[config.mk]
export PLATFORM = ihp-sg13g2
export DESIGN_NAME = prog_clock_divider
export DESIGN_NICKNAME = d
export VERILOG_FILES = /design/src/rtl/clkdiv_pkg.sv /design/src/rtl/clkdiv_shadow.sv /design/src/rtl/prog_clock_divider.sv
export SDC_FILE = /design/constraint.sdc
export NUM_CORES = 1
export LEC_CHECK = 0
export ABC_AREA = 1
export BUFFER_PORTS_ARGS = -buffer_cell sg13g2_buf_1
export CAP_MARGIN = 20
export CORE_ASPECT_RATIO = 1.4
export CORE_UTILIZATION = 60
export CTS_CLUSTER_DIAMETER = 40
export CTS_CLUSTER_SIZE = 6
export DETAILED_ROUTE_END_ITERATION = 12
export HOLD_SLACK_MARGIN = 0.08
export PLACE_DENSITY = 0.91
export SETUP_SLACK_MARGIN = 0.3
export SLEW_MARGIN = 20
export SYNTH_ARGS = -nofsm -noshare
export SYNTH_HDL_FRONTEND = slang
export SYNTH_SLANG_ARGS = --single-unit
[constraint.sdc]
create_clock -name clk -period 3.77 [get_ports clk]
set_input_delay 0.377 -clock clk [delete_from_list [all_inputs] [get_ports clk]]
set_output_delay 0.377 -clock clk [all_outputs]
set_load 0.02 [all_outputs]
[src/rtl/clkdiv_pkg.sv]
// Shared types, limits and configuration clamping for the programmable clock divider.
package clkdiv_pkg;

  typedef enum logic {
    IDLE = 1'b0,
    RUN  = 1'b1
  } state_t;

  localparam int CLKDIV_MIN_DIV  = 2;
  localparam int CLKDIV_MIN_HIGH = 1;

  // Forces a requested period/high time into a shape that always toggles:
  // period of at least two cycles, high time at least one cycle and at least
  // one cycle shorter than the period. Result is {period, high}, 32 bits each.
  function automatic logic [63:0] clamp_cfg(input logic [31:0] div,
                                            input logic [31:0] high);
    logic [31:0] p;
    logic [31:0] h;
    p = (div < 32'(CLKDIV_MIN_DIV)) ? 32'(CLKDIV_MIN_DIV) : div;
    h = (high < 32'(CLKDIV_MIN_HIGH)) ? 32'(CLKDIV_MIN_HIGH) : high;
    if (h > p - 32'd1) h = p - 32'd1;
    return {p, h};
  endfunction

endpackage

[src/rtl/clkdiv_shadow.sv]
// Configuration shadow register: accepts one clamped period/high-time pair,
// holds it as pending until the divider applies it at a safe point.
module clkdiv_shadow
  import clkdiv_pkg::*;
#(
  parameter int W = 26
) (
  input  logic         clk,
  input  logic         rst,
  input  logic         cfg_valid,
  input  logic [W-1:0] cfg_div,
  input  logic [W-1:0] cfg_high,
  input  logic         apply,
  output logic         cfg_ready,
  output logic         pending,
  output logic [W-1:0] shadow_div,
  output logic [W-1:0] shadow_high
);

  logic [63:0] clamped;

  assign clamped   = clamp_cfg(32'(cfg_div), 32'(cfg_high));
  assign cfg_ready = !pending;

  // Capture a clamped offer while the slot is free; release the slot once applied.
  // Accept and apply never coincide because accept requires pending to be clear.
  always_ff @(posedge clk) begin
    if (rst) begin
      pending     <= 1'b0;
      shadow_div  <= '0;
      shadow_high <= '0;
    end else if (cfg_valid && cfg_ready) begin
      pending     <= 1'b1;
      shadow_div  <= W'(clamped[63:32]);
      shadow_high <= W'(clamped[31:0]);
    end else if (apply) begin
      pending <= 1'b0;
    end
  end

endmodule

[src/rtl/prog_clock_divider.sv]
// Runtime-programmable clock divider with glitch-free period-boundary updates.
// Optional macro CLKDIV_TICK_EN adds a one-cycle 'tick' strobe at each rising clk_out.
module prog_clock_divider
  import clkdiv_pkg::*;
#(
  parameter int W        = 26,
  parameter int DEF_DIV  = 50000,
  parameter int DEF_HIGH = 25000
) (
  input  logic         clk,
  input  logic         rst,
  input  logic         en,
  input  logic         cfg_valid,
  output logic         cfg_ready,
  input  logic [W-1:0] cfg_div,
  input  logic [W-1:0] cfg_high,
  output logic         clk_out,
`ifdef CLKDIV_TICK_EN
  output logic         running,
  output logic         tick
`else
  output logic         running
`endif
);

  state_t       state, state_next;
  logic [W-1:0] cnt, cnt_next;
  logic [W-1:0] p_reg, p_next;
  logic [W-1:0] h_reg, h_next;
  logic         clk_out_next;
  logic         apply;
  logic         pending;
  logic [W-1:0] shadow_div;
  logic [W-1:0] shadow_high;
  logic         at_boundary;

  clkdiv_shadow #(.W(W)) u_shadow (
    .clk        (clk),
    .rst        (rst),
    .cfg_valid  (cfg_valid),
    .cfg_div    (cfg_div),
    .cfg_high   (cfg_high),
    .apply      (apply),
    .cfg_ready  (cfg_ready),
    .pending    (pending),
    .shadow_div (shadow_div),
    .shadow_high(shadow_high)
  );

  assign at_boundary = (cnt == p_reg - W'(1));
  assign running     = (state == RUN);

  // Next state, counter and active period/high time; new settings are only
  // taken in IDLE or on the last cycle of a period, so clk_out never glitches.
  always_comb begin
    state_next = state;
    cnt_next   = cnt;
    p_next     = p_reg;
    h_next     = h_reg;
    apply      = 1'b0;
    case (state)
      IDLE: begin
        cnt_next = '0;
        if (pending) begin
          apply  = 1'b1;
          p_next = shadow_div;
          h_next = shadow_high;
        end
        if (en) state_next = RUN;
      end
      RUN: begin
        if (at_boundary) begin
          cnt_next = '0;
          if (pending) begin
            apply  = 1'b1;
            p_next = shadow_div;
            h_next = shadow_high;
          end
          if (!en) state_next = IDLE;
        end else begin
          cnt_next = cnt + W'(1);
        end
      end
      default: state_next = IDLE;
    endcase
    clk_out_next = (state_next == RUN) && (cnt_next < h_next);
  end

  // State, counter, active settings and the registered divided clock.
  always_ff @(posedge clk) begin
    if (rst) begin
      state   <= IDLE;
      cnt     <= '0;
      p_reg   <= W'(DEF_DIV);
      h_reg   <= W'(DEF_HIGH);
      clk_out <= 1'b0;
    end else begin
      state   <= state_next;
      cnt     <= cnt_next;
      p_reg   <= p_next;
      h_reg   <= h_next;
      clk_out <= clk_out_next;
    end
  end

`ifdef CLKDIV_TICK_EN
  // One-cycle strobe on the first cycle of every running period.
  always_ff @(posedge clk) begin
    if (rst) tick <= 1'b0;
    else     tick <= (state_next == RUN) && (cnt_next == '0);
  end
`endif

endmodule

==> flow_summary_export.csv, run 1 <==
group,metric,value,unit
floorplanning,die_area,37990,µm²
sta,relSlewSlack,0.8675,
finish,diodes,0,
sta,fin_skew,0.01797,ns
clock_network,cts_tree,"built",
clock_network,htreeDepth,5,
sta,fin_crit_sh,1.198,
floorplanning,rows,49,
grt,grtUsageTotal,0.1799,
place,numPortBuffers,58,
worst_setup_path,crit_path_top_delay_cell,"dfrbpq_1",
status,violations,"fanout limit, setup timing",
worst_setup_path,path_buf_inv,9,
place,placed_cells,1424,
floorplanning,start_util,0.6132,
sta,worst_slew_pin_slew,0.3323,ns
power_and_ir_drop,total_power,4.552,mW
status,status,"finished, violations left",
power_and_ir_drop,irDropWorstVdd,4796,µV
clock_network,clock-sinks,133,
finish,drive_gt1_frac,0.1608,
power_and_ir_drop,p_per_area,218.3,nW/µm²
sta,min_period,4.515,ns
logic_synthesis,seq_area_frac_synth,0.4269,
logic_synthesis,synth_seq_cells,133,
finish,syn_to_final_growth,36.60,%
worst_setup_path,cpLargestDelayFamily,"simple AND/OR/NAND/NOR gates",
drt,wl_metal2,23970,µm
grt,first_global_vias,10190,
clock_network,clk-insertion-delay-late,0.38,ns
sta,hold_viol,0,
sta,fin_ws,-0.7455,ns
drt,firstDrtPassIters,6,
floorplanning,fp.dieW,169.8,µm
sta,setup_violations,29,
grt,antenna_found_initial,0,
clock_network,hold_buffers,0,
sta,fmax,0.2215,GHz
worst_setup_path,cpMostUsedCell,"nand2_2",
drt,viasPerCell,7.720,
finish,nets,1726,
worst_hold_path,hold_class,"in -> reg",
logic_synthesis,synth_top_flop_cell,"dfrbpq_1",
floorplanning,nWellTaps,0,
drt,drcViolationCount,0,
drt,via_count,12920,
worst_setup_path,critPathKind,"reg -> reg",
drt,drt_iter0_drc,2250,
place,post-dp-hpwl,27310,µm
sta,maxSlewViolCount,0,
logic_synthesis,syn_avg_cell_area,12.98,µm²
worst_setup_path,cpPeakStageDelay,0.22,ns
flow_run,maxCapViolCount,0,
place,gp_congestion,0.6666,
sta,drv_fanout,1,
clock_network,cts.clk_slew.worst_paths,0.03,ns
power_and_ir_drop,p_leak,487.5,nW
drt,ant_nets,0,
logic_synthesis,synth_area,15260,µm²
logic_synthesis,yosysUniqueCellTypes,31,
clock_network,cts_buffer_depth,3,
drt,route.metal3.wl,22090,µm
drt,metal4_length,19880,µm
clock_network,clockRootBuffer,"buf_8",
logic_synthesis,synthCells,1176,
drt,routed_wl,66940,µm
logic_synthesis,yosys_warnings,1,
grt,grt.overflow.total,0,
floorplanning,io_pins,59,
sta,rsz0062_at_grt,"true",
grt,grt_pass1_wl,75950,µm
floorplanning,die_height,223.7,µm
worst_setup_path,worstPathMaxFanout,7,
floorplanning,core_area,24890,µm²
worst_setup_path,crit_arrival,4.76,ns
drt,wl_per_cell,40.01,µm
worst_setup_path,worstSetupStartpointType,"flip-flop",
finish,layoutNonFillerInstCount,1673,
grt,grt_start_max_net_pins,17,
drt,routed.top_layer,"Metal5",
clock_network,cts_buffers,49,
worst_setup_path,cp.required,4.01,ns
worst_setup_path,end_kind,"flip-flop",
synthesized netlist by cell type, types with 2 or more instances:
library cell,number,share of area
nand2_1,207,0.098
inv_1,157,0.056
dfrbpq_1,133,0.43
nor2_1,123,0.058
o21ai_1,117,0.070
a21oi_1,109,0.065
nor3_1,37,0.022
nand3_1,36,0.021
nand2b_1,35,0.021
xnor2_1,31,0.029
buf_1,30,0.014
nor2_2,23,0.016
inv_2,19,0.0090
nand4_1,17,0.012
nor2b_1,17,0.010
and2_1,13,0.0077
nor4_1,12,0.0086
a22oi_1,11,0.0078
nand2_2,9,0.0064
buf_2,8,0.0048
buf_8,8,0.012
nand3b_1,6,0.0050
nor3_2,6,0.0064
a21o_1,3,0.0025
nor4_2,2,0.0029
xor2_1,2,0.0019
area by class of cell:
cell class / count / area, µm²
tie: 133 / 965.3
multi-input combinational: 819 / 7666
clock buffer: 49 / 1504
timing repair buffer: 358 / 3163
inverter: 176 / 1003
clock inverter: 5 / 27.22
fill: 572 / 4042
sequential: 133 / 6523
metrics by stage:
step           utilization  area (µm²)  setup slack (ns)  setup TNS [ns]  hold slack, ns
2_1_floorplan            -       16220            0.6848               0          0.2666
3_3_place_gp        0.6823       16980           -0.2266          -4.051          0.2782
3_5_place_dp        0.6823       16980           -0.3128          -6.292          0.2857
4_1_cts             0.7813       19450            0.1666               0          0.1962
5_1_grt             0.8376       20850           -0.8134          -5.502          0.2046
6_report            0.8376       20850           -0.7455          -7.249          0.2577
power breakdown:
part	total [mW]	switching, mW	internal (mW)
registers	2.06	0.0508	2.00
clock network	1.91	0.650	1.26
logic	0.583	0.408	0.175
logic make-up (layout without fill, tap and decap cells):
kind of cell,count (synthesis),after routing,share of synthesized area
flip-flops,133,133,0.4269
AND/OR/NAND/NOR,545,545,0.2984
XOR/XNOR,33,33,0.03138
AO/OA/AOI/OAI,241,241,0.1456
buffers and inverters,223,588,0.09735
other,1,133,0.0004755
path summary, 6_finish.rpt:
kind / cells past startpoint / to / slack [ns] / from
setup reg to reg: 41 / clk_out$_SDFF_PP0_ / -0.75 / p_reg[4]$_SDFFE_PP1P_
hold / removal: 3 / u_shadow.shadow_div[24]$_SDFFE_PP0P_ / 0.26 / cfg_div[24]
setup / recovery: 41 / clk_out$_SDFF_PP0_ / -0.75 / p_reg[4]$_SDFFE_PP1P_
hold reg to reg: 2 / u_shadow.shadow_high[8]$_SDFFE_PP0P_ / 0.33 / u_shadow.shadow_high[8]$_SDFFE_PP0P_
worst min-delay path, cell delays in order:
cell,delay (ns)
buf_1,0.09
inv_2,0.05
a21oi_1,0.07
what timing repair did:
action,CTS,global route
endpoints found under the setup margin,26,51
pin swaps,48,89
resized for setup,38,132
setup buffers,103,92
cells in the final DEF (no fill, tap or decap), drive strengths merged:
cell	n
xnor2	31
nand2	216
dfrbpq	133
a221oi	1
nand2b	35
a22oi	11
o21ai	117
xor2	2
nor2b	18
nand4	17
and2	13
and3	1
tiehi	133
nand3	36
a21oi	109
nand3b	6
nor2	146
nor3	43
buf	407
inv	181
a21o	3
nor4	14
per-layer routing:
| metal | up-vias | track usage |
|---|---|---|
| Metal5 | - | 0 |
| Metal4 | 311 | 0.09154 |
| Metal3 | 2123 | 0.2067 |
| Metal2 | 5736 | 0.4566 |
| Metal1 | 4745 | - |
No activity file was read; power rests on OpenSTA's default activity.
==> inputs of run 2 (changes only) <==
--- a/config.mk
+++ b/config.mk
@@ -9,12 +9,12 @@
 export BUFFER_PORTS_ARGS = -buffer_cell sg13g2_buf_1
 export CAP_MARGIN = 20
 export CORE_ASPECT_RATIO = 1.4
-export CORE_UTILIZATION = 60
+export CORE_UTILIZATION = 43
 export CTS_CLUSTER_DIAMETER = 40
 export CTS_CLUSTER_SIZE = 6
 export DETAILED_ROUTE_END_ITERATION = 12
 export HOLD_SLACK_MARGIN = 0.08
-export PLACE_DENSITY = 0.91
+export PLACE_DENSITY = 0.71
 export SETUP_SLACK_MARGIN = 0.3
 export SLEW_MARGIN = 20
 export SYNTH_ARGS = -nofsm -noshare
==> run 2 against run 1 <==
The run still ends with fanout limit, setup timing unresolved. Sequential power barely moved. Wire length decreased by 47%. Die area up 32%. Cell area decreased by 3.1%. Sequential share of layout area increased by 0.99 points. Global-route usage fell by 9.0 points. First-iteration DRC count fell by 70%. Critical endpoint unchanged.
==> flow_summary_export.csv, run 2 (same netlist as run 1, synthesis figures left out) <==
group,metric,value,unit
worst_setup_path,r2r_slack,-0.19,ns
sta,fin_skew,0.006910,ns
finish,syn_to_final_growth,32.41,%
clock_network,clockRootBuffer,"buf_8",
clock_network,cts_buffer_depth,3,
clock_network,htreeDepth,5,
clock_network,clk-insertion-delay-late,0.37,ns
worst_hold_path,holdCritStartpoint,"en",
place,numPortBuffers,58,
finish,drive_gt1_frac,0.1237,
worst_setup_path,crit_path_top_delay_cell,"dfrbpq_2",
finish,final_common_cell,"buf_1",
sta,rsz0062_at_grt,"true",
clock_network,cts_tree,"built",
worst_setup_path,reg2reg_to,"clk_out$_SDFF_PP0_",
worst_hold_path,hold_class,"in -> reg",
worst_hold_path,whs_path_depth,3,
power_and_ir_drop,p_per_area,211.3,nW/µm²
sta,drv_fanout,1,
power_and_ir_drop,irDropWorstVdd,3616,µV
sta,setup_violations,1,
worst_setup_path,end_kind,"flip-flop",
floorplanning,nWellTaps,0,
floorplanning,die_height,257.9,µm
worst_setup_path,crit_arrival,4.20,ns
clock_network,cts.clk_slew.worst_paths,0.02,ns
floorplanning,rows,58,
drt,wl_per_cell,21.85,µm
floorplanning,fp.dieW,194.2,µm
place,gp_congestion,0.6155,
drt,drcViolationCount,0,
finish,design_area,20210,µm²
drt,ant_nets,0,
finish,layoutNonFillerInstCount,1633,
worst_setup_path,ff2ff_path_depth,52,
floorplanning,die_area,50100,µm²
worst_setup_path,cpLargestDelayFamily,"buffers and inverters",
worst_setup_path,cpPeakStageDelay,0.19,ns
finish,ff_latch_area,6523,µm²
worst_setup_path,r2r_start,"cnt[1]$_SDFF_PP0_",
clock_network,cts_buffers,49,
floorplanning,io_pins,59,
drt,drt_iter0_drc,673,
drt,viasPerCell,5.539,
sta,relSlewSlack,0.8578,
grt,grt_start_max_net_pins,17,
sta,setup_tns,-0.1887,ns
finish,diodes,0,
sta,worst_slew_pin_slew,0.3567,ns
grt,grt_pass1_wl,51880,µm
power_and_ir_drop,p_leak,1033,nW
place,post-dp-hpwl,26970,µm
drt,via_count,9046,
finish,nets,1686,
worst_setup_path,critPathKind,"reg -> reg",
clock_network,clock-sinks,133,
worst_setup_path,worstPathMaxFanout,2,
finish,multiInputGateArea,7510,µm²
worst_setup_path,worstSetupStartpointType,"flip-flop",
grt,grt.overflow.total,0,
worst_hold_path,min_to,"running$_SDFF_PP0_",
grt,antenna_found_initial,0,
sta,maxSlewViolCount,0,
grt,first_global_vias,8188,
flow_run,maxCapViolCount,0,
worst_setup_path,cp.required,4.01,ns
place,placed_cells,1458,
floorplanning,start_util,0.4382,
worst_setup_path,path_buf_inv,35,
worst_setup_path,cpMostUsedCell,"buf_1",
sta,min_period,3.959,ns
sta,fmax,0.2526,GHz
status,status,"finished, violations left",
place,place_area,17330,µm²
status,violations,"fanout limit, setup timing",
finish,fillers,1901,
clock_network,hold_buffers,0,
sta,fin_ws,-0.1887,ns
drt,firstDrtPassIters,4,
sta,hold_viol,0,
grt,grtUsageTotal,0.09027,
sta,fin_crit_sh,1.050,
floorplanning,core_area,34830,µm²
finish,mostFrequentLayoutCells,"277 x buf_1, 194 x nand2_1, 160 x inv_1, 133 x tiehi, 129 x dfrbpq_1",
drt,routed_wl,35680,µm
-- run 2: how the worst max path moves through the flow --
| stage | slack, ns | startpoint | end | cells after the start |
|---|---|---|---|---|
| 3_3_place_gp | -0.29 | cfg_div[19] | u_shadow.shadow_high[14]$_SDFFE_PP0P_ | 31 |
| 5_1_grt | -0.49 | p_reg[1]$_SDFFE_PP0P_ | clk_out$_SDFF_PP0_ | 43 |
| 4_1_cts | 0.08 | p_reg[4]$_SDFFE_PP1P_ | clk_out$_SDFF_PP0_ | 34 |
| 3_5_place_dp | -0.30 | cfg_div[23] | u_shadow.shadow_high[14]$_SDFFE_PP0P_ | 37 |
| 2_1_floorplan | 0.68 | p_reg[1]$_SDFFE_PP0P_ | clk_out$_SDFF_PP0_ | 33 |
| 6_report | -0.19 | cnt[1]$_SDFF_PP0_ | clk_out$_SDFF_PP0_ | 52 |
-- run 2: metrics by stage --
step | hold WS, ns | utilization | total power [mW] | setup WS, ns
detailed placement | 0.2837 | 0.4974 | 2.446 | -0.3042
finish | 0.2249 | 0.5803 | 4.271 | -0.1887
global placement | 0.2771 | 0.4974 | 2.437 | -0.2897
global route | 0.2136 | 0.5803 | 4.411 | -0.4873
CTS | 0.2100 | 0.5443 | 4.231 | 0.07927
floorplan | 0.2666 | - | 2.305 | 0.6848
-- run 2: worst reg2reg max path, delay by kind of cell, from the launching register on --
kind | cells | stage delay (ns)
compound gates | 2 | 0.15
buf+inv | 35 | 2.46
flops | 1 | 0.19
simple gates | 15 | 1.06
-- run 2: power by group --
group	internal, mW	switching [mW]
Combinational	0.174	0.272
Clock	1.26	0.526
Sequential	2.01	0.0317
-- run 2: area by class of cell --
cell class | instances | area share
multi-input cells | 819 | 0.3715
flip-flops and latches | 133 | 0.3227
repair buffers | 318 | 0.1324
clock buffers | 49 | 0.07442
inverters | 176 | 0.04982
tie cells | 133 | 0.04776
clock inverters | 5 | 0.001347
-- run 2: timing repair --
item                                   CTS  global route
endpoints found under the hold margin    0             0
setup endpoints to repair               29            51
pin swaps                                6            72
gates resized for setup                  5            82
setup buffers                            9           112
gates cloned                             0             0
-- run 2: metal layers --
metal,wire length (µm),up-vias,global-route usage
Metal1,-,4674,-
Metal2,18550,3958,0.2378
Metal3,13160,412,0.1200
Metal4,3966,2,0.01615
Metal5,4,-,0
